This design was run with a modified .lib file in place of the original IHP SG13G2 PDK's. Gate delays, capacitances and power were changed (see the excerpt below), so these are not the results of the original IHP SG13G2. The PDK's .lef, .gds and wire RC files are unchanged.

==> src/rtl/adder_bist_pkg.sv <==
// Shared types and constants for the adder BIST driver and its LFSR.
// Pure declarations, no timing or flow control of its own.
// Used by every module of the driver through a wildcard import.
package adder_bist_pkg;

    typedef enum logic [2:0] {
        IDLE,
        RST_DUT,
        RUN,
        DRAIN,
        DONE
    } state_e;

    localparam logic [15:0] LFSR_TAPS         = 16'hB400;
    localparam logic [15:0] LFSR_SEED_DEFAULT = 16'hFFFF;

    // Right-shifting Galois form of x^16+x^14+x^13+x^11+1.
    function automatic logic [15:0] lfsr_next(input logic [15:0] s);
        return s[0] ? ((s >> 1) ^ LFSR_TAPS) : (s >> 1);
    endfunction

endpackage

==> src/rtl/adder_bist_if.sv <==
// Pin bundle between the BIST driver (master) and the adder under test (slave).
// Latency set by the adder; the driver assumes DUT_LATENCY cycles.
// No backpressure: one operand set per cycle, results expected on schedule.
interface adder_bist_if #(
    parameter int BIT_WIDTH = 4
);
    logic                 dut_n_rst;
    logic [BIT_WIDTH-1:0] a;
    logic [BIT_WIDTH-1:0] b;
    logic                 carry_in;
    logic [BIT_WIDTH-1:0] sum;
    logic                 overflow;

    modport master (
        output dut_n_rst, a, b, carry_in,
        input  sum, overflow
    );

    modport slave (
        input  dut_n_rst, a, b, carry_in,
        output sum, overflow
    );
endinterface

==> src/rtl/adder_bist_lfsr.sv <==
// 16-bit Galois LFSR supplying random operand vectors; exposes the low OUT_W bits.
// Latency: new state one cycle after load or step.
// No backpressure: advances only when step is asserted.
module adder_bist_lfsr
    import adder_bist_pkg::*;
#(
    parameter int OUT_W = 9
) (
    input  logic             clk,
    input  logic             rst,
    input  logic             load,
    input  logic [15:0]      seed,
    input  logic             step,
    output logic [OUT_W-1:0] vec
);
    logic [15:0] state;

    assign vec = state[OUT_W-1:0];

    always_ff @(posedge clk) begin
        if (rst) begin
            state <= LFSR_SEED_DEFAULT;
        end else if (load) begin
            // An all-zero seed would lock the register up.
            state <= (seed == 16'h0000) ? LFSR_SEED_DEFAULT : seed;
        end else if (step) begin
            state <= lfsr_next(state);
        end
    end
endmodule

==> src/rtl/adder_bist_driver.sv <==
// Tester-side driver for an adder: issues exhaustive or LFSR vectors and checks results.
// Latency: result of vector t compared at the edge ending cycle t+DUT_LATENCY.
// No backpressure: one vector per RUN cycle; start while busy is ignored.
module adder_bist_driver
    import adder_bist_pkg::*;
#(
    parameter int BIT_WIDTH   = 4,
    parameter int DUT_LATENCY = 0,
    parameter int RST_CYCLES  = 2,
    parameter int CNT_W       = 16
) (
    input  logic             clk,
    input  logic             rst,
    input  logic             start,
    input  logic             exhaustive,
    input  logic [CNT_W-1:0] num_vectors,
    input  logic [15:0]      seed,
    adder_bist_if.master     bus,
    output logic             busy,
    output logic             done,
    output logic             pass,
    output logic [CNT_W-1:0] err_count,
    output logic [CNT_W-1:0] first_err_idx,
    output logic [CNT_W-1:0] vec_count
);
    localparam int               NV         = 2 * BIT_WIDTH + 1;
    localparam int               PD         = DUT_LATENCY + 1;
    localparam logic [CNT_W-1:0] EXH_TOTAL  = CNT_W'(1) << NV;
    localparam logic [15:0]      RST_LOAD   = 16'(RST_CYCLES - 1);
    localparam logic [15:0]      DRAIN_LOAD = 16'(DUT_LATENCY);

    state_e               state;
    logic                 mode_exh;
    logic [CNT_W-1:0]     total;
    logic [15:0]          phase_cnt;
    logic [NV-1:0]        lfsr_vec;
    logic [NV-1:0]        next_vec;
    logic [BIT_WIDTH-1:0] va;
    logic [BIT_WIDTH-1:0] vb;
    logic                 vc;
    logic [BIT_WIDTH:0]   next_exp;
    logic                 accept;
    logic                 issue;
    logic                 mismatch;

    // Stage 0 describes the operands currently on the bus; stage PD-1 is the one checked.
    logic                 pipe_vld [PD];
    logic [CNT_W-1:0]     pipe_idx [PD];
    logic [BIT_WIDTH:0]   pipe_exp [PD];

    assign accept   = start && (state == IDLE || state == DONE);
    assign issue    = (state == RST_DUT && phase_cnt == 16'd0 && total != '0) ||
                      (state == RUN && vec_count != total);
    assign next_vec = mode_exh ? vec_count[NV-1:0] : lfsr_vec;
    assign {va, vb, vc} = next_vec;
    assign next_exp = {1'b0, va} + {1'b0, vb} + {{BIT_WIDTH{1'b0}}, vc};
    assign mismatch = pipe_vld[PD-1] && ({bus.overflow, bus.sum} != pipe_exp[PD-1]);

    adder_bist_lfsr #(
        .OUT_W(NV)
    ) u_lfsr (
        .clk  (clk),
        .rst  (rst),
        .load (accept),
        .seed (seed),
        .step (issue && !mode_exh),
        .vec  (lfsr_vec)
    );

    always_ff @(posedge clk) begin
        if (rst) begin
            state         <= IDLE;
            mode_exh      <= 1'b0;
            total         <= '0;
            phase_cnt     <= '0;
            bus.dut_n_rst <= 1'b0;
            bus.a         <= '0;
            bus.b         <= '0;
            bus.carry_in  <= 1'b0;
            busy          <= 1'b0;
            done          <= 1'b0;
            pass          <= 1'b0;
            err_count     <= '0;
            first_err_idx <= '1;
            vec_count     <= '0;
            for (int k = 0; k < PD; k++) begin
                pipe_vld[k] <= 1'b0;
                pipe_idx[k] <= '0;
                pipe_exp[k] <= '0;
            end
        end else begin
            pipe_vld[0] <= issue;
            if (issue) begin
                pipe_idx[0]  <= vec_count;
                pipe_exp[0]  <= next_exp;
                bus.a        <= va;
                bus.b        <= vb;
                bus.carry_in <= vc;
                vec_count    <= vec_count + CNT_W'(1);
            end
            for (int k = 1; k < PD; k++) begin
                pipe_vld[k] <= pipe_vld[k-1];
                pipe_idx[k] <= pipe_idx[k-1];
                pipe_exp[k] <= pipe_exp[k-1];
            end

            if (mismatch) begin
                if (err_count != '1) err_count <= err_count + CNT_W'(1);
                if (err_count == '0) first_err_idx <= pipe_idx[PD-1];
            end

            case (state)
                IDLE, DONE: begin
                    if (accept) begin
                        state         <= RST_DUT;
                        mode_exh      <= exhaustive;
                        total         <= exhaustive ? EXH_TOTAL : num_vectors;
                        phase_cnt     <= RST_LOAD;
                        bus.dut_n_rst <= 1'b0;
                        bus.a         <= '0;
                        bus.b         <= '0;
                        bus.carry_in  <= 1'b0;
                        busy          <= 1'b1;
                        done          <= 1'b0;
                        pass          <= 1'b0;
                        err_count     <= '0;
                        first_err_idx <= '1;
                        vec_count     <= '0;
                        for (int k = 0; k < PD; k++) pipe_vld[k] <= 1'b0;
                    end
                end
                RST_DUT: begin
                    if (phase_cnt == 16'd0) begin
                        bus.dut_n_rst <= 1'b1;
                        if (total == '0) begin
                            state     <= DRAIN;
                            phase_cnt <= DRAIN_LOAD;
                        end else begin
                            state <= RUN;
                        end
                    end else begin
                        phase_cnt <= phase_cnt - 16'd1;
                    end
                end
                RUN: begin
                    if (vec_count == total) begin
                        state     <= DRAIN;
                        phase_cnt <= DRAIN_LOAD;
                    end
                end
                DRAIN: begin
                    if (phase_cnt == 16'd0) begin
                        state <= DONE;
                        busy  <= 1'b0;
                        done  <= 1'b1;
                        pass  <= (err_count == '0) && !mismatch;
                    end else begin
                        phase_cnt <= phase_cnt - 16'd1;
                    end
                end
                default: state <= IDLE;
            endcase
        end
    end
endmodule

==> src/flat_wrapper.sv <==
// flat-port wrapper written by rule: the top's interface ports become plain ports
module adder_bist_driver_flat import adder_bist_pkg::*;
#(
    parameter int BIT_WIDTH   = 4,
    parameter int DUT_LATENCY = 0,
    parameter int RST_CYCLES  = 2,
    parameter int CNT_W       = 16
)
  (clk, rst, start, exhaustive, num_vectors, seed, busy, done, pass, err_count, first_err_idx, vec_count, bus_dut_n_rst, bus_a, bus_b, bus_carry_in, bus_sum, bus_overflow);
  adder_bist_if #(.BIT_WIDTH(BIT_WIDTH)) bus_i ();
  input  logic clk;
  input  logic rst;
  input  logic start;
  input  logic exhaustive;
  input  logic [CNT_W-1:0] num_vectors;
  input  logic [15:0] seed;
  output logic busy;
  output logic done;
  output logic pass;
  output logic [CNT_W-1:0] err_count;
  output logic [CNT_W-1:0] first_err_idx;
  output logic [CNT_W-1:0] vec_count;
  output wire logic [$bits(bus_i.dut_n_rst)-1:0] bus_dut_n_rst;
  output wire logic [$bits(bus_i.a)-1:0] bus_a;
  output wire logic [$bits(bus_i.b)-1:0] bus_b;
  output wire logic [$bits(bus_i.carry_in)-1:0] bus_carry_in;
  input wire logic [$bits(bus_i.sum)-1:0] bus_sum;
  input wire logic [$bits(bus_i.overflow)-1:0] bus_overflow;
  assign bus_dut_n_rst = bus_i.dut_n_rst;
  assign bus_a = bus_i.a;
  assign bus_b = bus_i.b;
  assign bus_carry_in = bus_i.carry_in;
  assign bus_i.sum = bus_sum;
  assign bus_i.overflow = bus_overflow;
  adder_bist_driver #(.BIT_WIDTH(BIT_WIDTH), .DUT_LATENCY(DUT_LATENCY), .RST_CYCLES(RST_CYCLES), .CNT_W(CNT_W)) u_core (.clk(clk), .rst(rst), .start(start), .exhaustive(exhaustive), .num_vectors(num_vectors), .seed(seed), .bus(bus_i), .busy(busy), .done(done), .pass(pass), .err_count(err_count), .first_err_idx(first_err_idx), .vec_count(vec_count));
endmodule
==> config.mk <==
export PLATFORM = ihp-sg13g2
export DESIGN_NAME = adder_bist_driver_flat
export DESIGN_NICKNAME = d
export VERILOG_FILES = /design/src/rtl/adder_bist_pkg.sv /design/src/rtl/adder_bist_if.sv /design/src/rtl/adder_bist_lfsr.sv /design/src/rtl/adder_bist_driver.sv /design/src/flat_wrapper.sv
export SDC_FILE = /design/constraint.sdc
export NUM_CORES = 1
export LEC_CHECK = 0
export ABC_AREA = 0
export BUFFER_PORTS_ARGS = -buffer_cell sg13g2_buf_1
export CORE_MARGIN = 25
export CORE_UTILIZATION = 53
export CTS_CLUSTER_SIZE = 8
export DETAILED_ROUTE_END_ITERATION = 6
export GPL_TIMING_DRIVEN = 1
export HOLD_SLACK_MARGIN = 0.02
export LIB_FILES = /design/modified/sg13g2_stdcell_typ_1p20V_25C.lib
export MAX_ROUTING_LAYER = Metal4
export PLACE_DENSITY = 0.8
export SLEW_MARGIN = 5
export SYNTH_ARGS = -nofsm -noshare
export SYNTH_HDL_FRONTEND = slang
export SYNTH_SLANG_ARGS = --single-unit
==> constraint.sdc <==
create_clock -name clk -period 2.7 [get_ports clk]
set_clock_uncertainty 0.2 [all_clocks]
set_input_delay 0.135 -clock clk [delete_from_list [all_inputs] [get_ports clk]]
set_output_delay 0.135 -clock clk [all_outputs]
set_load 0.05 [all_outputs]
==> ihp-sg13g2_excerpts/config.mk <==
# From ihp-sg13g2/config.mk (excerpt)
# The design's config.mk overrides what is set with ?=.
export DONT_USE_CELLS += \
sg13g2_lgcp_1 \
sg13g2_sighold \
sg13g2_slgcp_1 \
sg13g2_dfrbp_2
export IO_PLACER_V ?= Metal2
export IO_PLACER_H ?= Metal3
export CORE_MARGIN ?= 17.5
export PLACE_DENSITY ?= 0.65
export MIN_ROUTING_LAYER    ?= Metal2
export MAX_ROUTING_LAYER    ?= Metal5
==> ihp-sg13g2_excerpts/tech.lef <==
# From ihp-sg13g2/lef/sg13g2_tech.lef (excerpt)
LAYER Metal2
  TYPE ROUTING ;
  DIRECTION VERTICAL ;
  PITCH 0.48 ;
  WIDTH 0.20 ;
END Metal2
LAYER Metal3
  TYPE ROUTING ;
  DIRECTION HORIZONTAL ;
  PITCH 0.42 ;
  WIDTH 0.20 ;
END Metal3
LAYER Metal4
  TYPE ROUTING ;
  DIRECTION VERTICAL ;
  PITCH 0.48 ;
  WIDTH 0.20 ;
END Metal4
LAYER Metal5
  TYPE ROUTING ;
  DIRECTION HORIZONTAL ;
  PITCH 0.42 ;
  WIDTH 0.20 ;
END Metal5
# From ihp-sg13g2/lef/sg13g2_stdcell.lef (excerpt)
SITE CoreSite
  CLASS CORE ;
  SIZE 0.48 BY 3.78 ;
END CoreSite
==> ihp-sg13g2_excerpts/setRC.tcl <==
# From ihp-sg13g2/setRC.tcl (excerpt)
# kohm/um and pF/um, for estimates until the routed wires are extracted.
set_layer_rc -layer Metal2 -resistance 2.53519E-03 -capacitance 1.69121E-04
set_layer_rc -layer Metal3 -resistance 1.54329E-03 -capacitance 1.82832E-04
set_layer_rc -layer Metal4 -resistance 6.31424E-04 -capacitance 1.66454E-04
set_layer_rc -layer Metal5 -resistance 6.84051E-04 -capacitance 8.57431E-05
set_wire_rc -signal -resistance 2.07259E-03 -capacitance 1.73072E-04
set_wire_rc -clock -resistance 2.48603E-03 -capacitance 1.44812E-04
==> ihp-sg13g2_excerpts/modified/cells.lib <==
/* Modified .lib (not the original IHP SG13G2 values) */
/* An excerpt, not the whole library; the values are the modified ones that the flow read. It holds,
   for a selection of cell families, the type with the most instances after synthesis of the first
   run. It also covers part of the worst setup path after synthesis of the first run. Some of that
   path's arcs have their delay table, with only the index points near the path's slews and loads.
   Further tables are examples, with their first few index points only. Everything else is left out.
   */
/* /design/modified/sg13g2_stdcell_typ_1p20V_25C.lib (modified) */
library (sg13g2_stdcell_typ_1p20V_25C) {
  delay_model : table_lookup;
  capacitive_load_unit (1,pf);
  leakage_power_unit : "1pW";
  time_unit : "1ns";
  voltage_unit : "1V";
  nom_voltage : 1.2;
  power_lut_template (POWER_7x7ds1) {
    variable_1 : input_transition_time;
    variable_2 : total_output_net_capacitance;
  }
  lu_table_template (TIMING_DELAY_7x7ds1) {
    variable_1 : input_net_transition;
    variable_2 : total_output_net_capacitance;
  }
  power_lut_template (passive_POWER_7x1ds1) {
    variable_1 : input_transition_time;
  }
  cell (sg13g2_a21oi_1) {
    area : 9.072;
    cell_leakage_power : 165.992;
    pin (Y) {
      direction : "output";
      function : "!((A1*A2)+B1)";
      timing () {
        related_pin : "A1";
        timing_sense : negative_unate;
        timing_type : combinational;
        cell_rise (TIMING_DELAY_7x7ds1) {
          index_1 ("0.0186, 0.0966, 0.174");
          index_2 ("0.001, 0.0234");
          values ( \
            "0.0492557, 0.187638", \
            "0.0762802, 0.22172", \
            "0.0910734, 0.250375" \
          );
        }
      }
      internal_power () {
        related_pin : "B1";
        rise_power (POWER_7x7ds1) {
          index_1 ("0.0186, 0.0966");
          index_2 ("0.001, 0.0234");
          values ( \
            "0.00196225, 0.00235377", \
            "0.00191024, 0.00213601" \
          );
        }
      }
    }
    pin (A1) {
      direction : "input";
      capacitance : 0.00226044;
    }
    pin (A2) {
      direction : "input";
      capacitance : 0.00228712;
    }
    pin (B1) {
      direction : "input";
      capacitance : 0.00215872;
    }
  }
  cell (sg13g2_and2_1) {
    area : 9.072;
    cell_leakage_power : 236.689;
    pin (X) {
      direction : "output";
      function : "(A*B)";
      timing () {
        related_pin : "A";
        timing_sense : positive_unate;
        timing_type : combinational;
        cell_rise (TIMING_DELAY_7x7ds1) {
          index_1 ("0.0186, 0.0966");
          index_2 ("0.001, 0.0234");
          values ( \
            "0.115358, 0.235043", \
            "0.171368, 0.292746" \
          );
        }
      }
    }
    pin (A) {
      direction : "input";
      capacitance : 0.00272054;
    }
    pin (B) {
      direction : "input";
      capacitance : 0.00271365;
    }
  }
  cell (sg13g2_buf_1) {
    area : 7.2576;
    cell_leakage_power : 122.452;
    pin (X) {
      direction : "output";
      function : "A";
      timing () {
        related_pin : "A";
        timing_sense : positive_unate;
        timing_type : combinational;
        cell_rise (TIMING_DELAY_7x7ds1) {
          index_1 ("0.174, 0.3294, 0.6408, 1.263");
          index_2 ("0.001, 0.0234, 0.039");
          values ( \
            "0.153606, 0.252753, 0.317228", \
            "0.196704, 0.300002, 0.364355", \
            "0.254643, 0.368532, 0.432333", \
            "0.332646, 0.466455, 0.53014" \
          );
        }
        cell_fall (TIMING_DELAY_7x7ds1) {
          index_1 ("0.0186, 0.0966");
          index_2 ("0.001, 0.0234");
          values ( \
            "0.0779935, 0.159679", \
            "0.126512, 0.210361" \
          );
        }
      }
    }
    pin (A) {
      direction : "input";
      capacitance : 0.00199178;
    }
  }
  cell (sg13g2_dfrbpq_1) {
    area : 48.9888;
    cell_leakage_power : 699.407;
    pin (Q) {
      direction : "output";
      function : "IQ";
      timing () {
        related_pin : "CLK";
        timing_sense : non_unate;
        timing_type : rising_edge;
        cell_rise (TIMING_DELAY_7x7ds1) {
          index_1 ("0.0186, 0.0966, 0.174");
          index_2 ("0.039, 0.0648, 0.108");
          values ( \
            "0.4132, 0.525318, 0.711803", \
            "0.472889, 0.584448, 0.771057", \
            "0.512727, 0.624268, 0.810819" \
          );
        }
      }
    }
    pin (CLK) {
      direction : "input";
      capacitance : 0.00229883;
      internal_power () {
        rise_power (passive_POWER_7x1ds1) {
          index_1 ("0.0186, 0.0966, 0.174");
          values ( \
            "0.0142504, 0.013752, 0.0137861" \
          );
        }
      }
    }
    pin (D) {
      direction : "input";
      capacitance : 0.00117828;
    }
    pin (RESET_B) {
      direction : "input";
      capacitance : 0.00422193;
    }
    ff (IQ,IQN) {
      clear : "RESET_B'";
      clocked_on : "CLK";
      next_state : "D";
    }
  }
  cell (sg13g2_inv_1) {
    area : 5.4432;
    cell_leakage_power : 103.325;
    pin (Y) {
      direction : "output";
      function : "!(A)";
      timing () {
        related_pin : "A";
        timing_sense : negative_unate;
        timing_type : combinational;
        cell_rise (TIMING_DELAY_7x7ds1) {
          index_1 ("0.0186, 0.0966");
          index_2 ("0.001, 0.0234");
          values ( \
            "0.0273511, 0.112913", \
            "0.0529784, 0.169414" \
          );
        }
      }
    }
    pin (A) {
      direction : "input";
      capacitance : 0.00252336;
    }
  }
  cell (sg13g2_mux2_1) {
    area : 18.144;
    cell_leakage_power : 251.266;
    pin (X) {
      direction : "output";
      function : "(!S*A0)+(S*A1)";
      timing () {
        related_pin : "A0";
        timing_sense : positive_unate;
        timing_type : combinational;
        cell_rise (TIMING_DELAY_7x7ds1) {
          index_1 ("0.0186, 0.0966, 0.174");
          index_2 ("0.001, 0.0234, 0.039");
          values ( \
            "0.101869, 0.192928, 0.250164", \
            "0.147661, 0.239148, 0.296509", \
            "0.178822, 0.271461, 0.329006" \
          );
        }
      }
    }
    pin (A0) {
      direction : "input";
      capacitance : 0.00289177;
    }
    pin (A1) {
      direction : "input";
      capacitance : 0.00299999;
    }
    pin (S) {
      direction : "input";
      capacitance : 0.00525232;
    }
  }
  cell (sg13g2_nand2_1) {
    area : 7.2576;
    cell_leakage_power : 101.557;
    pin (Y) {
      direction : "output";
      function : "!(A*B)";
      internal_power () {
        related_pin : "B";
        rise_power (POWER_7x7ds1) {
          index_1 ("0.0186, 0.0966, 0.174");
          index_2 ("0.001, 0.0234");
          values ( \
            "0.00151534, 0.00162995", \
            "0.00139683, 0.0015242", \
            "0.00148721, 0.0014763" \
          );
        }
      }
    }
    pin (A) {
      direction : "input";
      capacitance : 0.00256848;
    }
    pin (B) {
      direction : "input";
      capacitance : 0.00265053;
    }
  }
  cell (sg13g2_nand3_1) {
    area : 9.072;
    pin (Y) {
      direction : "output";
      function : "!(A*B*C)";
      timing () {
        related_pin : "B";
        timing_sense : negative_unate;
        timing_type : combinational;
        cell_fall (TIMING_DELAY_7x7ds1) {
          index_1 ("0.0966, 0.174, 0.3294");
          index_2 ("0.001, 0.0234, 0.039");
          values ( \
            "0.148293, 0.417132, 0.59192", \
            "0.180337, 0.476123, 0.653963", \
            "0.223544, 0.576945, 0.768594" \
          );
        }
      }
    }
    pin (A) {
      direction : "input";
      capacitance : 0.002563;
    }
    pin (B) {
      direction : "input";
      capacitance : 0.00267845;
    }
    pin (C) {
      direction : "input";
      capacitance : 0.00265146;
    }
  }
  cell (sg13g2_nor2_1) {
    area : 7.2576;
    cell_leakage_power : 118.581;
    pin (Y) {
      direction : "output";
      function : "!(A+B)";
    }
    pin (A) {
      direction : "input";
      capacitance : 0.00331434;
    }
    pin (B) {
      direction : "input";
      capacitance : 0.00318178;
    }
  }
  cell (sg13g2_nor4_2) {
    area : 21.7728;
    pin (Y) {
      direction : "output";
      function : "!(A+B+C+D)";
      timing () {
        related_pin : "C";
        timing_sense : negative_unate;
        timing_type : combinational;
        cell_rise (TIMING_DELAY_7x7ds1) {
          index_1 ("0.0966, 0.174, 0.3294");
          index_2 ("0.001, 0.0468");
          values ( \
            "0.148563, 0.506491", \
            "0.169093, 0.537823", \
            "0.19854, 0.601309" \
          );
        }
      }
    }
    pin (A) {
      direction : "input";
      capacitance : 0.00627718;
    }
    pin (B) {
      direction : "input";
      capacitance : 0.0062317;
    }
    pin (C) {
      direction : "input";
      capacitance : 0.00618255;
    }
    pin (D) {
      direction : "input";
      capacitance : 0.00603203;
    }
  }
  cell (sg13g2_o21ai_1) {
    area : 9.072;
    cell_leakage_power : 240.616;
    pin (Y) {
      direction : "output";
      function : "!((A1+A2)*B1)";
      timing () {
        related_pin : "A1";
        timing_sense : negative_unate;
        timing_type : combinational;
        cell_rise (TIMING_DELAY_7x7ds1) {
          index_1 ("0.0186, 0.0966");
          index_2 ("0.001, 0.0234");
          values ( \
            "0.0835519, 0.279534", \
            "0.119185, 0.32004" \
          );
        }
      }
    }
    pin (A1) {
      direction : "input";
      capacitance : 0.00266352;
    }
    pin (A2) {
      direction : "input";
      capacitance : 0.00263907;
    }
    pin (B1) {
      direction : "input";
      capacitance : 0.00253561;
    }
  }
  cell (sg13g2_or2_1) {
    area : 9.072;
    cell_leakage_power : 121.789;
    pin (X) {
      direction : "output";
      function : "(A+B)";
      timing () {
        related_pin : "A";
        timing_sense : positive_unate;
        timing_type : combinational;
        cell_fall (TIMING_DELAY_7x7ds1) {
          index_1 ("0.0966, 0.174");
          index_2 ("0.001, 0.0234, 0.039");
          values ( \
            "0.224642, 0.345107, 0.411457", \
            "0.262375, 0.385936, 0.452796" \
          );
        }
      }
    }
    pin (A) {
      direction : "input";
      capacitance : 0.00199969;
    }
    pin (B) {
      direction : "input";
      capacitance : 0.00186067;
    }
  }
  cell (sg13g2_tiehi) {
    area : 7.2576;
    cell_leakage_power : 65.6147;
    pin (L_HI) {
      direction : "output";
      function : "1";
    }
  }
  cell (sg13g2_xnor2_1) {
    area : 14.5152;
    cell_leakage_power : 204.505;
    pin (Y) {
      direction : "output";
      function : "!(A^B)";
      timing () {
        related_pin : "A";
        timing_sense : non_unate;
        timing_type : combinational;
        cell_rise (TIMING_DELAY_7x7ds1) {
          index_1 ("0.0186, 0.0966");
          index_2 ("0.001, 0.0234, 0.039");
          values ( \
            "0.0821381, 0.281487, 0.417284", \
            "0.123726, 0.33006, 0.466407" \
          );
        }
      }
    }
    pin (A) {
      direction : "input";
      capacitance : 0.00483474;
    }
    pin (B) {
      direction : "input";
      capacitance : 0.00437595;
    }
  }
}
(results with the modified .lib)
======== Cells and area after synthesis of the first run, for the excerpt's cell types ========
instances and area
  library cell      number  area (um^2)
  dfrbpq_1          135     6613.5
  nand2_1           108     783.8
  nor2_1            72      522.5
  a21oi_1           68      616.9
  buf_1             54      391.9
  nand3_1           49      444.5
  inv_1             38      206.8
  xnor2_1           32      464.5
  o21ai_1           31      281.2
  or2_1             16      145.2
  mux2_1            8       145.2
  and2_1            6       54.4
  nor4_2            4       87.1
  tiehi             1       7.3
  other types (20)  202     2374.3
  all cells         824     13139.2

======== Cell delays on the worst setup path before layout of the first run ========
No wires, ideal clock.
launch
  kind .................................... reg2reg
  launch clock arrival .................... 0.0000 ns
arc by arc
  library cell  pins      edges         input transition (ns)  fanout  load capacitance (pF)  cell delay (ns)  arrival at the output (ns)
  dfrbpq_1      CLK to Q  rise to rise  0.0000                 2       0.0520                 0.4556           0.4556
  buf_1         A to X    rise to rise  0.3397                 8       0.0276                 0.3197           0.7753
  nand3_1       A to Y    rise to fall  0.1820                 2       0.0050                 0.2185           0.9939
  or2_1         A to X    fall to fall  0.1722                 1       0.0020                 0.2668           1.2607
  buf_1         A to X    fall to fall  0.0514                 4       0.0101                 0.1318           1.3925
  or4_1         B to X    fall to fall  0.0616                 1       0.0020                 0.3674           1.7599
  buf_1         A to X    fall to fall  0.0730                 5       0.0189                 0.1784           1.9384
  nor4_2        C to Y    fall to rise  0.0998                 3       0.0095                 0.2158           2.1542
  nand3_1       B to Y    rise to fall  0.2162                 1       0.0026                 0.2141           2.3683
  nand2b_1      B to Y    fall to rise  0.2034                 1       0.0012                 0.1318           2.5002
end of the path
  arrival ................................. 2.5002 ns
  data required time ...................... 2.2790 ns
  setup slack ............................. -0.2212 ns

(results with the modified .lib)
==> results of run 1 <==
[flip-flops by register name, summed over array words and instances (netlist names), 3 cells and up]
register and flops:
u_core.err_count 16, u_core.first_err_idx 16, u_core.phase_cnt 16, u_core.pipe_idx 16
u_core.total 16, u_core.u_lfsr.state 16, u_core.vec_count 16, u_core.pipe_exp 5
u_core.bus.a 4, u_core.bus.b 4, u_core.state 3
[through the flow]
stage,instances,power [mW],instance area [um2],setup slack (ns),hold slack (ns)
2_1_floorplan,958,5.53,14200,-0.0162,0.0772
3_3_place_gp,1098,5.91,15100,-0.0227,0.165
3_5_place_dp,1098,5.96,15100,-0.0866,0.170
4_1_cts,1211,8.62,17600,-0.000774,0.0846
5_1_grt,1235,9.46,18400,-0.273,0.0396
6_report,1235,9.12,18400,-0.134,0.0387
[area by class of cell]
cell class                      count  share of cell area
Sequential cell                   135               0.360
Multi-Input combinational cell    577               0.331
Timing Repair Buffer              292               0.159
Clock buffer                       52              0.0829
Tie cell                          135              0.0532
Inverter                           38              0.0112
Clock inverter                      6             0.00177
[power by group through the flow]
stage	Clock, mW	Sequential [mW]	Combinational, mW
final	2.48	4.16	2.48
after global routing	2.59	4.19	2.69
after CTS	2.48	4.15	1.99
after detailed placement	0	4.18	1.78
after global placement	0	4.17	1.74
after floorplan	0	4.26	1.27
[layout by cell type (no fill, tap or decap), drive strengths merged, types with 16 or more instances in the layout]
| cell | count |
|---|---|
| nand2b | 23 |
| dlygate4sd3 | 42 |
| nand2 | 108 |
| or2 | 16 |
| nor3 | 36 |
| xor2 | 27 |
| tiehi | 135 |
| inv | 44 |
| nand3 | 49 |
| dfrbpq | 135 |
| nor2 | 74 |
| a22oi | 19 |
| buf | 302 |
| nor4 | 27 |
| xnor2 | 32 |
| a21oi | 68 |
| o21ai | 31 |
[per-layer routing]
metal / vias up / wire length [um] / track usage
Metal3: 231 / 12200 / 0.135
Metal2: 3172 / 17100 / 0.240
Metal4: 0 / 1450 / 0.000934
Metal1: 3583 / - / -
Metal5: - / 0 / -
[worst max-delay path by stage]
stage,startpoint,end,slack (ns)
after CTS,u_core.phase_cnt[12]$_SDFFE_PP0P_,u_core.phase_cnt[3]$_SDFFE_PP0P_,-0.0008
final,u_core.phase_cnt[3]$_SDFFE_PP0P_,u_core.pass$_SDFFE_PP0P_,-0.13
after floorplan,u_core.vec_count[4]$_SDFF_PP0_,u_core.vec_count[15]$_SDFF_PP0_,-0.02
after detailed placement,u_core.total[11]$_SDFFE_PP0P_,u_core.pipe_idx[0][13]$_SDFFCE_PN0P_,-0.09
after global routing,u_core.phase_cnt[3]$_SDFFE_PP0P_,u_core.pass$_SDFFE_PP0P_,-0.27
after global placement,u_core.phase_cnt[3]$_SDFFE_PP0P_,u_core.phase_cnt[9]$_SDFFE_PP0P_,-0.02
[kinds of logic after synthesis]
family / count (synthesis) / synth area share
simple gates: 381 / 0.257
flops: 135 / 0.503
compound gates: 128 / 0.0943
buf+inv: 111 / 0.0659
xor+xnor: 59 / 0.0652
mux: 9 / 0.0139
other cells: 1 / 0.000552
[worst min-delay path, cell delays in order]
cell      delay [ns]
buf_1           0.14
nor2_2          0.17
nand2_1         0.12
a21oi_1         0.05
nand2b_1        0.13
[repair_timing]
action / 4_1_cts / 5_1_grt
hold buffers: 42 / 0
setup buffers: 13 / 26
hold endpoints to repair: 37 / 0
pin swaps: 12 / 59
endpoints found under the setup margin: 58 / 86
resized for setup: 15 / 122
==> summary.txt, run 1 <==
STA
  • Setup TNS: -1.84 ns
  • Setup slack after layout: -0.134 ns
  • Slew margin rel.: 0.754
  • Final Hold Viols: 0
  • Period minus WS final: 2.83 ns
  • Max Freq: 353 MHz
  • Worst Tran Pin Value: between 0.6 and 0.7 ns
  • Final setup vio count: 43
  • Number of max-fanout violations in the final report: 1
  • Crit share post-route: 1.05
  • Max-slew violations: 0
  • RSZ-0062 raised after global routing: true

GRT
  • Number of antenna violations at the first check in global routing: 0
  • Largest net degree at the start of global routing: 17
  • Grt total ovfl: 0
  • First-pass GRT wire length: about 45000 um
  • Vias in the first global route: a little under 7000
  • Total GRT Usage: 0.126

Detailed routing
  • Vias/cell: roughly 5.7
  • DR WL/cell: approximately 25 um
  • Via count: about 7000
  • Final wirelength: 30800 um
  • Drt first pass iters: 5
  • Number of remaining DRC errors: 0
  • Antenna-violating nets left: 0
  • DR iter-0 viols: roughly 450

Floorplan
  • Die area: about 43000 um2
  • # IOs: 102
  • Tap cells: 0
  • # rows: 41
  • CORE AREA: 24300 um2
  • Die Y: 207 um
  • Die width: ~210 um
  • Starting density of the core: 0.540

Clocking
  • Worst-path clk slew: around 0.04 ns
  • Htree depth: 5
  • Clock root buffer: buf_8
  • TritonCTS Buffers: 49
  • TritonCTS clock tree: done
  • Clock Latency Late Sink: between 0.5 and 0.6 ns
  • Clock buffer depth: 3
  • Sink Count: roughly 140

Worst setup path
  • Worst Path Buf+Inv: 4
  • Crit-path slowest cell: dfrbpq_2
  • Worst path depth: 10
  • Worst EP arrival: 2.97 ns
  • Crit start category: flop
  • Worst reg2reg path startpoint: u_core.phase_cnt[3]$_SDFFE_PP0P_
  • CP Cell Sequence: nor4_2, nand4_1, buf_2, buf_8, nor3_2, buf_1, nand3_1, inv_1, nand3b_1, a21oi_1
  • R2r setup slk: -0.13 ns
  • R2r worst-path depth: 10
  • Largest fanout on the critical path: 4
  • Max incr delay on CP: 0.30 ns
  • Top delay family on crit path: simple AND/OR/NAND/NOR gates
  • Worst Path Required: between 2 and 3 ns
  • RR Endpoint: u_core.pass$_SDFFE_PP0P_
  • CP endpoint kind: flop
  • CP Class: flop to flop

Power
  • Combinational Power Share: 0.272
  • PD cells: just under 500 nW/um2
  • Clk pwr share: 0.272
  • Pint: between 6 and 7 mW
  • Peak VDD IR: between 0.004 and 0.005 V
  • Switch share: 0.233
  • Seq pwr share: 0.456
  • Leak: approximately 600 nW
  • NetSw: 2.13 mW

Hold path
  • Hold endpoint: u_core.vec_count[15]$_SDFF_PP0_
  • Worst hold start: rst
  • Hold/Removal Path Class: primary input to flop
  • WHS Path Cells: 5

Final layout
  • ANT cells: 0
  • FF/Latch Area: 6640 um2
  • Share of cells above drive strength 1: 0.163
  • Final net count: about 1300
  • Fillers: around 1000
  • Final core occ: 0.758
  • Area grow syn2layout: 40.3%
  • Area of the multi-input gates: 6110 um2

Yosys
  • Post-Syn Instances: ~820
  • Flops & latches, synth: 135
  • Seq/Total Area, Yosys: 0.503
  • YS warnings: 1
  • Main synth FF type: dfrbpq_1
  • Synth area leader: dfrbpq_1
  • Leading post-synthesis cells by cell area: dfrbpq_1 (50%), nand2_1 (6.0%), a21oi_1 (4.7%)
  • Yosys cell types: 34
  • Syn avg cell area: approximately 16 um2
  • Commonest cells post-synth: dfrbpq_1 (135), nand2_1 (108), nor2_1 (72)
  • Mapped Area: about 13000 um2
  • Most common cell in the synthesized netlist: dfrbpq_1
  • Top-area cell type share of the netlist area: 0.503

Placed design
  • DP Wirelength: around 21000 um
  • IO buf count: roughly 100
  • GPL Wtd Cong: about 0.66

Run
  • Max_cap viols: 0

Run status
  • Violated checks: max-fanout violations, negative setup slack
  • Status: finished, violations left
No activity file was read; power rests on OpenSTA's default activity.
==> run 2: changes to the inputs <==
--- a/config.mk
+++ b/config.mk
@@ -20,3 +20,4 @@
 export SYNTH_ARGS = -nofsm -noshare
 export SYNTH_HDL_FRONTEND = slang
 export SYNTH_SLANG_ARGS = --single-unit
+export TNS_END_PERCENT = 5
(results with the modified .lib)
==> summary.txt, run 2 (synthesis results as in run 1) <==
Worst setup path
  • Critical path destination: u_core.phase_cnt[14]$_SDFFE_PP0P_ (was u_core.pass$_SDFFE_PP0P_)
  • Worst reg2reg path startpoint: u_core.total[10]$_SDFFE_PP0P_ (was u_core.phase_cnt[3]$_SDFFE_PP0P_)
  • Worst path depth: 11 (was 10)
  • Crit start category: flop (unchanged)
  • Max incr delay on CP: 0.35 ns (was 0.30 ns)
  • Critical path origin: u_core.total[10]$_SDFFE_PP0P_ (was u_core.phase_cnt[3]$_SDFFE_PP0P_)
  • CP Cell Sequence: nor4_2, nand4_1, buf_1, buf_1, nor2_1, nand2b_1, a221oi_1, buf_8, buf_8, or3_1, a21oi_1 (was nor4_2, nand4_1, buf_2, buf_8, nor3_2, buf_1, nand3_1, inv_1, nand3b_1, a21oi_1)
  • Worst Path Required: 2.85 ns (was 2.84 ns)
  • Crit-path slowest cell: nand4_1 (was dfrbpq_2)
  • R2r setup slk: -0.03 ns (was -0.13 ns)
  • Largest fanout on the critical path: 8 (was 4)
  • Top delay family on crit path: simple AND/OR/NAND/NOR gates (unchanged)
  • Worst Path Buf+Inv: 4 (unchanged)
  • Worst EP arrival: 2.88 ns (was 2.97 ns)
  • RR Endpoint: u_core.phase_cnt[14]$_SDFFE_PP0P_ (was u_core.pass$_SDFFE_PP0P_)
  • R2r worst-path depth: 11 (was 10)
  • CP Class: flop to flop (unchanged)
  • CP endpoint kind: flop (unchanged)

Detailed routing
  • Antenna-violating nets left: 0 (unchanged)
  • Vias/cell: 5.65 (was 5.66)
  • Number of remaining DRC errors: 0 (unchanged)
  • DR iter-0 viols: 677 (was 445)
  • Final wirelength: 29500 um (was 30800 um)
  • Drt first pass iters: 4 (was 5)
  • DR WL/cell: 24.3 um (was 24.9 um)
  • Via count: 6862 (was 6986)

GRT
  • Total GRT Usage: 0.126 (about the same)
  • Grt total ovfl: 0 (unchanged)
  • Number of antenna violations at the first check in global routing: 0 (unchanged)
  • Largest net degree at the start of global routing: 17 (unchanged)
  • Vias in the first global route: 6810 (was 6812)
  • First-pass GRT wire length: 44800 um (was 45200 um)

Placed design
  • DP Worst Slack: -0.0904 ns (was -0.0866 ns)
  • DP Wirelength: 20500 um (was 20800 um)
  • GPL Wtd Cong: 0.660 (was 0.664)
  • IO buf count: 101 (unchanged)

Power
  • Peak VDD IR: 0.00890 V (was 0.00497 V)
  • Pint: 6.85 mW (was 6.99 mW)
  • Switch share: 0.225 (was 0.233)
  • PD cells: 491 nW/um2 (was 495 nW/um2)
  • Clk pwr share: 0.279 (was 0.272)
  • Leak: 635 nW (was 611 nW)
  • NetSw: 1.99 mW (was 2.13 mW)
  • Combinational Power Share: 0.251 (was 0.272)
  • Total chip power: 8.84 mW (was 9.12 mW)
  • Seq pwr share: 0.470 (was 0.456)

STA
  • Period minus WS final: 2.73 ns (was 2.83 ns)
  • Slew margin rel.: 0.814 (was 0.754)
  • Setup slack after layout: -0.0260 ns (was -0.134 ns)
  • Final Hold Viols: 0 (unchanged)
  • Worst Tran Pin Value: 0.467 ns (was 0.616 ns)
  • Final setup vio count: 2 (was 43)
  • Number of max-fanout violations in the final report: 1 (unchanged)
  • Max Freq: 367 MHz (was 353 MHz)
  • Max-slew violations: 0 (unchanged)
  • Hold slack: 0.173 ns (was 0.0387 ns)
  • RSZ-0062 raised after global routing: true (unchanged)
  • Crit share post-route: 1.01 (was 1.05)

Final layout
  • Share of cells above drive strength 1: 0.121 (was 0.163)
  • Final net count: 1249 (was 1269)
  • Commonest non-fill, non-tap cells in the layout: buf_1 (206), tiehi (135), dfrbpq_1 (110) (was buf_1 (210), tiehi (135), dfrbpq_1 (120))
  • ANT cells: 0 (unchanged)
  • Commonest non-fill, non-tap cell in the layout: buf_1 (unchanged)
  • Final core occ: 0.739 (was 0.758)
  • Area grow syn2layout: 36.9% (was 40.3%)

Run status
  • Status: finished, violations left (unchanged)
  • Violated checks: max-fanout violations, negative setup slack (unchanged)

Floorplan
  • Die Y: 207 um (unchanged)
  • CORE AREA: 24300 um2 (unchanged)
  • Die width: 207 um (unchanged)
  • # rows: 41 (unchanged)
  • Die area: 43000 um2 (unchanged)
  • Tap cells: 0 (unchanged)
  • Starting density of the core: 0.540 (unchanged)
  • # IOs: 102 (unchanged)

Clocking
  • TritonCTS clock tree: done (unchanged)
  • Clock root buffer: buf_8 (unchanged)
  • Clock Latency Late Sink: 0.56 ns (was 0.57 ns)
  • TritonCTS Buffers: 49 (unchanged)
  • Htree depth: 5 (unchanged)
  • Sink Count: 135 (unchanged)
  • Worst-path clk slew: 0.04 ns (about the same)
  • Clock buffer depth: 3 (unchanged)

Hold path
  • Hold/Removal Path Class: primary input to flop (unchanged)
  • Worst hold start: num_vectors[12] (was rst)

Run
  • Max_cap viols: 0 (unchanged)
==> run 2: layout make-up <==
cell class / instances / area [um2]
inverters: 38 / 207
fillers: 1027 / 6340
multi-input cells: 577 / 5870
flip-flops and latches: 135 / 6660
repair buffers: 272 / 2720
tie cells: 135 / 980
clock inverters: 7 / 38.1
clock buffers: 50 / 1510
==> run 2: metrics by stage <==
stage	cells	instance area, um2	setup TNS [ns]
floorplan	958	14200	-0.172
global placement	1110	15300	-0.0207
detailed placement	1110	15300	-0.887
CTS	1206	17500	0
global route	1214	18000	-12.72
finish	1214	18000	-0.0260
==> run 2: worst min path at each step <==
stage	endpoint	slack [ns]	depth (start not counted)
final	u_core.total[12]$_SDFFE_PP0P_	0.17	4
after global placement	u_core.total[13]$_SDFFE_PP0P_	0.16	3
after floorplan	u_core.total[0]$_SDFFE_PP0P_	0.08	2
after global routing	u_core.total[5]$_SDFFE_PP0P_	0.16	4
after detailed placement	u_core.total[4]$_SDFFE_PP0P_	0.17	3
after CTS	u_core.err_count[0]$_SDFF_PP0_	0.11	6
==> run 2: tightest hold or removal path, cell delays in order <==
cell and delay (ns):
dlygate4sd3_1 0.52, buf_1 0.11, a22oi_1 0.07, inv_1 0.04
==> run 2: repair_timing <==
item                                    4_1_cts  5_1_grt
hold buffers                                 37        0
resized for setup                             6       68
endpoints found under the setup margin       28       84
cloned                                        0        0
pin swaps                                     7       22
hold endpoints to repair                     36        0
setup buffers                                 2        8
==> run 2: power by group through the flow <==
stage | Combinational [mW] | Sequential [mW] | Clock, mW
5_1_grt | 2.42 | 4.18 | 2.59
3_3_place_gp | 1.85 | 4.16 | 0
4_1_cts | 1.97 | 4.13 | 2.48
6_report | 2.22 | 4.15 | 2.46
3_5_place_dp | 1.89 | 4.17 | 0
2_1_floorplan | 1.25 | 4.26 | 0
==> run 2: per-layer routing <==
layer	share of wire	vias up	track usage	routed length, um
Metal2	0.53	3086	0.232	15700
Metal1	-	3535	-	-
Metal4	0.054	0	0.00509	1590
Metal3	0.41	241	0.136	12100
Metal5	0	-	-	0
==> run 3: changes to the inputs <==
==> constraint.sdc (replaced) <==
create_clock -name clk -period 2.7 [get_ports clk]
set_clock_uncertainty 0.2 [all_clocks]
set_input_delay 0.54 -clock clk [delete_from_list [all_inputs] [get_ports clk]]
set_output_delay 0.54 -clock clk [all_outputs]
set_load 0.05 [all_outputs]
(results with the modified .lib)
==> summary.txt, run 3 (synthesis results as in run 1) <==
GRT
  • Vias in the first global route: 6717 (was 6810)
  • Number of antenna violations at the first check in global routing: 0 (unchanged)
  • Total GRT Usage: 0.120 (was 0.126)
  • Grt total ovfl: 0 (unchanged)
  • Metal3 Track Usage GR: 0.132 (was 0.136)
  • Grt peak-use layer: Metal2 (unchanged)
  • First-pass GRT wire length: 43300 um (was 44800 um)
  • Largest net degree at the start of global routing: 17 (unchanged)
  • Metal4 GRT Util: 0.00363 (was 0.00509)
  • Metal2 Track Usage GR: 0.221 (was 0.232)

STA
  • RSZ-0062 raised after global routing: true (unchanged)
  • Max Freq: 339 MHz (was 367 MHz)
  • Crit share post-route: 1.09 (was 1.01)
  • Slew margin rel.: 0.790 (was 0.814)
  • Max-slew violations: 0 (unchanged)
  • Final setup vio count: 60 (was 2)
  • Hold slack: 0.0320 ns (was 0.173 ns)
  • Final Hold Viols: 0 (unchanged)
  • Number of max-fanout violations in the final report: 1 (unchanged)
  • Worst Tran Pin Value: 0.528 ns (was 0.467 ns)
  • Setup slack after layout: -0.249 ns (was -0.0260 ns)
  • Period minus WS final: 2.95 ns (was 2.73 ns)

Floorplan
  • Die area: 43000 um2 (unchanged)
  • Die Y: 207 um (unchanged)
  • CORE AREA: 24300 um2 (unchanged)
  • Starting density of the core: 0.540 (unchanged)
  • Die width: 207 um (unchanged)
  • Tap cells: 0 (unchanged)
  • # IOs: 102 (unchanged)
  • # rows: 41 (unchanged)

Detailed routing
  • Number of remaining DRC errors: 0 (unchanged)
  • Drt first pass iters: 5 (was 4)
  • DR iter-0 viols: 422 (was 677)
  • Via count: 6690 (was 6862)
  • DR WL/cell: 23.9 um (was 24.3 um)
  • Antenna-violating nets left: 0 (unchanged)
  • Vias/cell: 5.58 (was 5.65)
  • Final wirelength: 28600 um (was 29500 um)

Worst setup path
  • CP Class: flop to flop (unchanged)
  • Crit start category: flop (unchanged)
  • Max incr delay on CP: 0.33 ns (was 0.35 ns)
  • R2r worst-path depth: 11 (unchanged)
  • CP endpoint kind: flop (unchanged)
  • Worst path most repeated cell: buf_8
  • Worst EP arrival: 3.09 ns (was 2.88 ns)
  • Crit-path slowest cell: nand4_1 (unchanged)
  • Worst Path Required: 2.84 ns (was 2.85 ns)
  • CP Cell Sequence: nor4_2, nand4_1, buf_2, buf_8, nor3_2, nand2b_1, a221oi_1, buf_4, buf_8, o21ai_1, a21oi_1 (was nor4_2, nand4_1, buf_1, buf_1, nor2_1, nand2b_1, a221oi_1, buf_8, buf_8, or3_1, a21oi_1)
  • Largest fanout on the critical path: 8 (unchanged)
  • R2r setup slk: -0.25 ns (was -0.03 ns)
  • Worst reg2reg path startpoint: u_core.phase_cnt[10]$_SDFFE_PP0P_ (was u_core.total[10]$_SDFFE_PP0P_)
  • RR Endpoint: u_core.phase_cnt[11]$_SDFFE_PP0P_ (was u_core.phase_cnt[14]$_SDFFE_PP0P_)

Clocking
  • TritonCTS clock tree: done (unchanged)
  • Clock buffer depth: 3 (unchanged)
  • Clock Latency Late Sink: 0.56 ns (about the same)
  • Clock root buffer: buf_8 (unchanged)
  • TritonCTS Buffers: 49 (unchanged)
  • Htree depth: 5 (unchanged)
  • Worst-path clk slew: 0.04 ns (about the same)
  • Sink Count: 135 (unchanged)

Run status
  • Status: finished, violations left (unchanged)
  • Violated checks: max-fanout violations, negative setup slack (unchanged)

Run
  • Max_cap viols: 0 (unchanged)

Final layout
  • Final net count: 1234 (was 1249)
  • Share of cells above drive strength 1: 0.106 (was 0.121)
  • Commonest non-fill, non-tap cells in the layout: buf_1 (209), tiehi (135), dfrbpq_1 (118) (was buf_1 (206), tiehi (135), dfrbpq_1 (110))
  • Final design area excluding fillers: 17500 um2 (was 18000 um2)
  • ANT cells: 0 (unchanged)
  • Final core occ: 0.719 (was 0.739)
  • Area grow syn2layout: 33.1% (was 36.9%)
  • Commonest non-fill, non-tap cell in the layout: buf_1 (unchanged)

Hold path
  • Worst hold start: num_vectors[1] (was num_vectors[12])
  • WHS Path Cells: 3 (was 4)
  • Hold/Removal Path Class: primary input to flop (unchanged)
  • Hold endpoint: u_core.total[1]$_SDFFE_PP0P_ (was u_core.total[12]$_SDFFE_PP0P_)

Power
  • PD cells: 508 nW/um2 (was 491 nW/um2)
  • Peak VDD IR: 0.00790 V (was 0.00890 V)
  • Leak: 650 nW (was 635 nW)

Placed design
  • IO buf count: 101 (unchanged)
  • DP Wirelength: 20900 um (was 20500 um)
  • GPL Wtd Cong: 0.661 (was 0.660)
  • Placed standard-cell area: 15300 um2 (about the same)
==> run 3: changes by cell type in the layout (fill, tap and decap cells not counted), moves of 8 or more <==
cell and change:
nand2_1 +11, dlygate4sd3_1 -27, dfrbpq_2 -8, nand2_2 -11, dfrbpq_1 +8
==> run 3: through the flow <==
stage | setup WS, ns | power [mW] | TNS [ns] | cells
after floorplan | -0.0416 | 5.51 | -0.172 | 958
after global placement | -0.0993 | 5.97 | -0.492 | 1111
after detailed placement | -0.228 | 6.02 | -5.74 | 1111
after CTS | -0.0128 | 8.61 | -0.0318 | 1197
after global routing | -0.389 | 9.24 | -15.53 | 1200
final | -0.249 | 8.89 | -6.36 | 1200
==> run 3: cell type report <==
type	count	area, um2
Multi-Input combinational cell	577	5740
Timing Repair Buffer	257	2350
Tie cell	135	980
Clock buffer	51	1520
Fill cell	1108	6840
Sequential cell	135	6640
Clock inverter	7	38.1
Inverter	38	209
==> run 3: critical path, delay by kind of cell (launching register included) <==
kind	cells	cell delay [ns]
DFF	1	0.31
buffers and inverters	4	0.85
and+or+nand+nor	4	0.85
AOI/OAI and AO/OA	3	0.54
==> run 3: power breakdown <==
group          internal, mW  switching [mW]
Sequential             3.99           0.153
Clock                  1.80           0.665
Combinational          1.10            1.19
==> run 3: worst max path at each step <==
stage / cells past startpoint / from / end / slack (ns)
2_1_floorplan: 10 / u_core.phase_cnt[0]$_SDFFE_PP0P_ / u_core.pipe_exp[0][3]$_SDFFCE_PN0P_ / -0.04
3_3_place_gp: 9 / u_core.phase_cnt[9]$_SDFFE_PP0P_ / u_core.pass$_SDFFE_PP0P_ / -0.1
3_5_place_dp: 10 / u_core.phase_cnt[9]$_SDFFE_PP0P_ / u_core.pipe_idx[0][2]$_SDFFCE_PN0P_ / -0.23
4_1_cts: 11 / u_core.phase_cnt[12]$_SDFFE_PP0P_ / u_core.phase_cnt[8]$_SDFFE_PP0P_ / -0.01
5_1_grt: 10 / u_core.phase_cnt[9]$_SDFFE_PP0P_ / u_core.phase_cnt[15]$_SDFFE_PP0P_ / -0.39
6_report: 11 / u_core.phase_cnt[10]$_SDFFE_PP0P_ / u_core.phase_cnt[11]$_SDFFE_PP0P_ / -0.25
==> run 3: per-layer routing <==
| layer | vias up | wire (um) |
|---|---|---|
| Metal3 | 226 | 11900 |
| Metal4 | 0 | 1600 |
| Metal5 | - | 0 |
| Metal1 | 3502 | - |
| Metal2 | 2962 | 15100 |
==> run 3: what timing repair did <==
action	CTS	global route
endpoints found under the setup margin	72	98
setup buffers	19	2
resized for setup	16	47
hold buffers	9	1
hold endpoints to repair	9	1
pin swaps	10	22
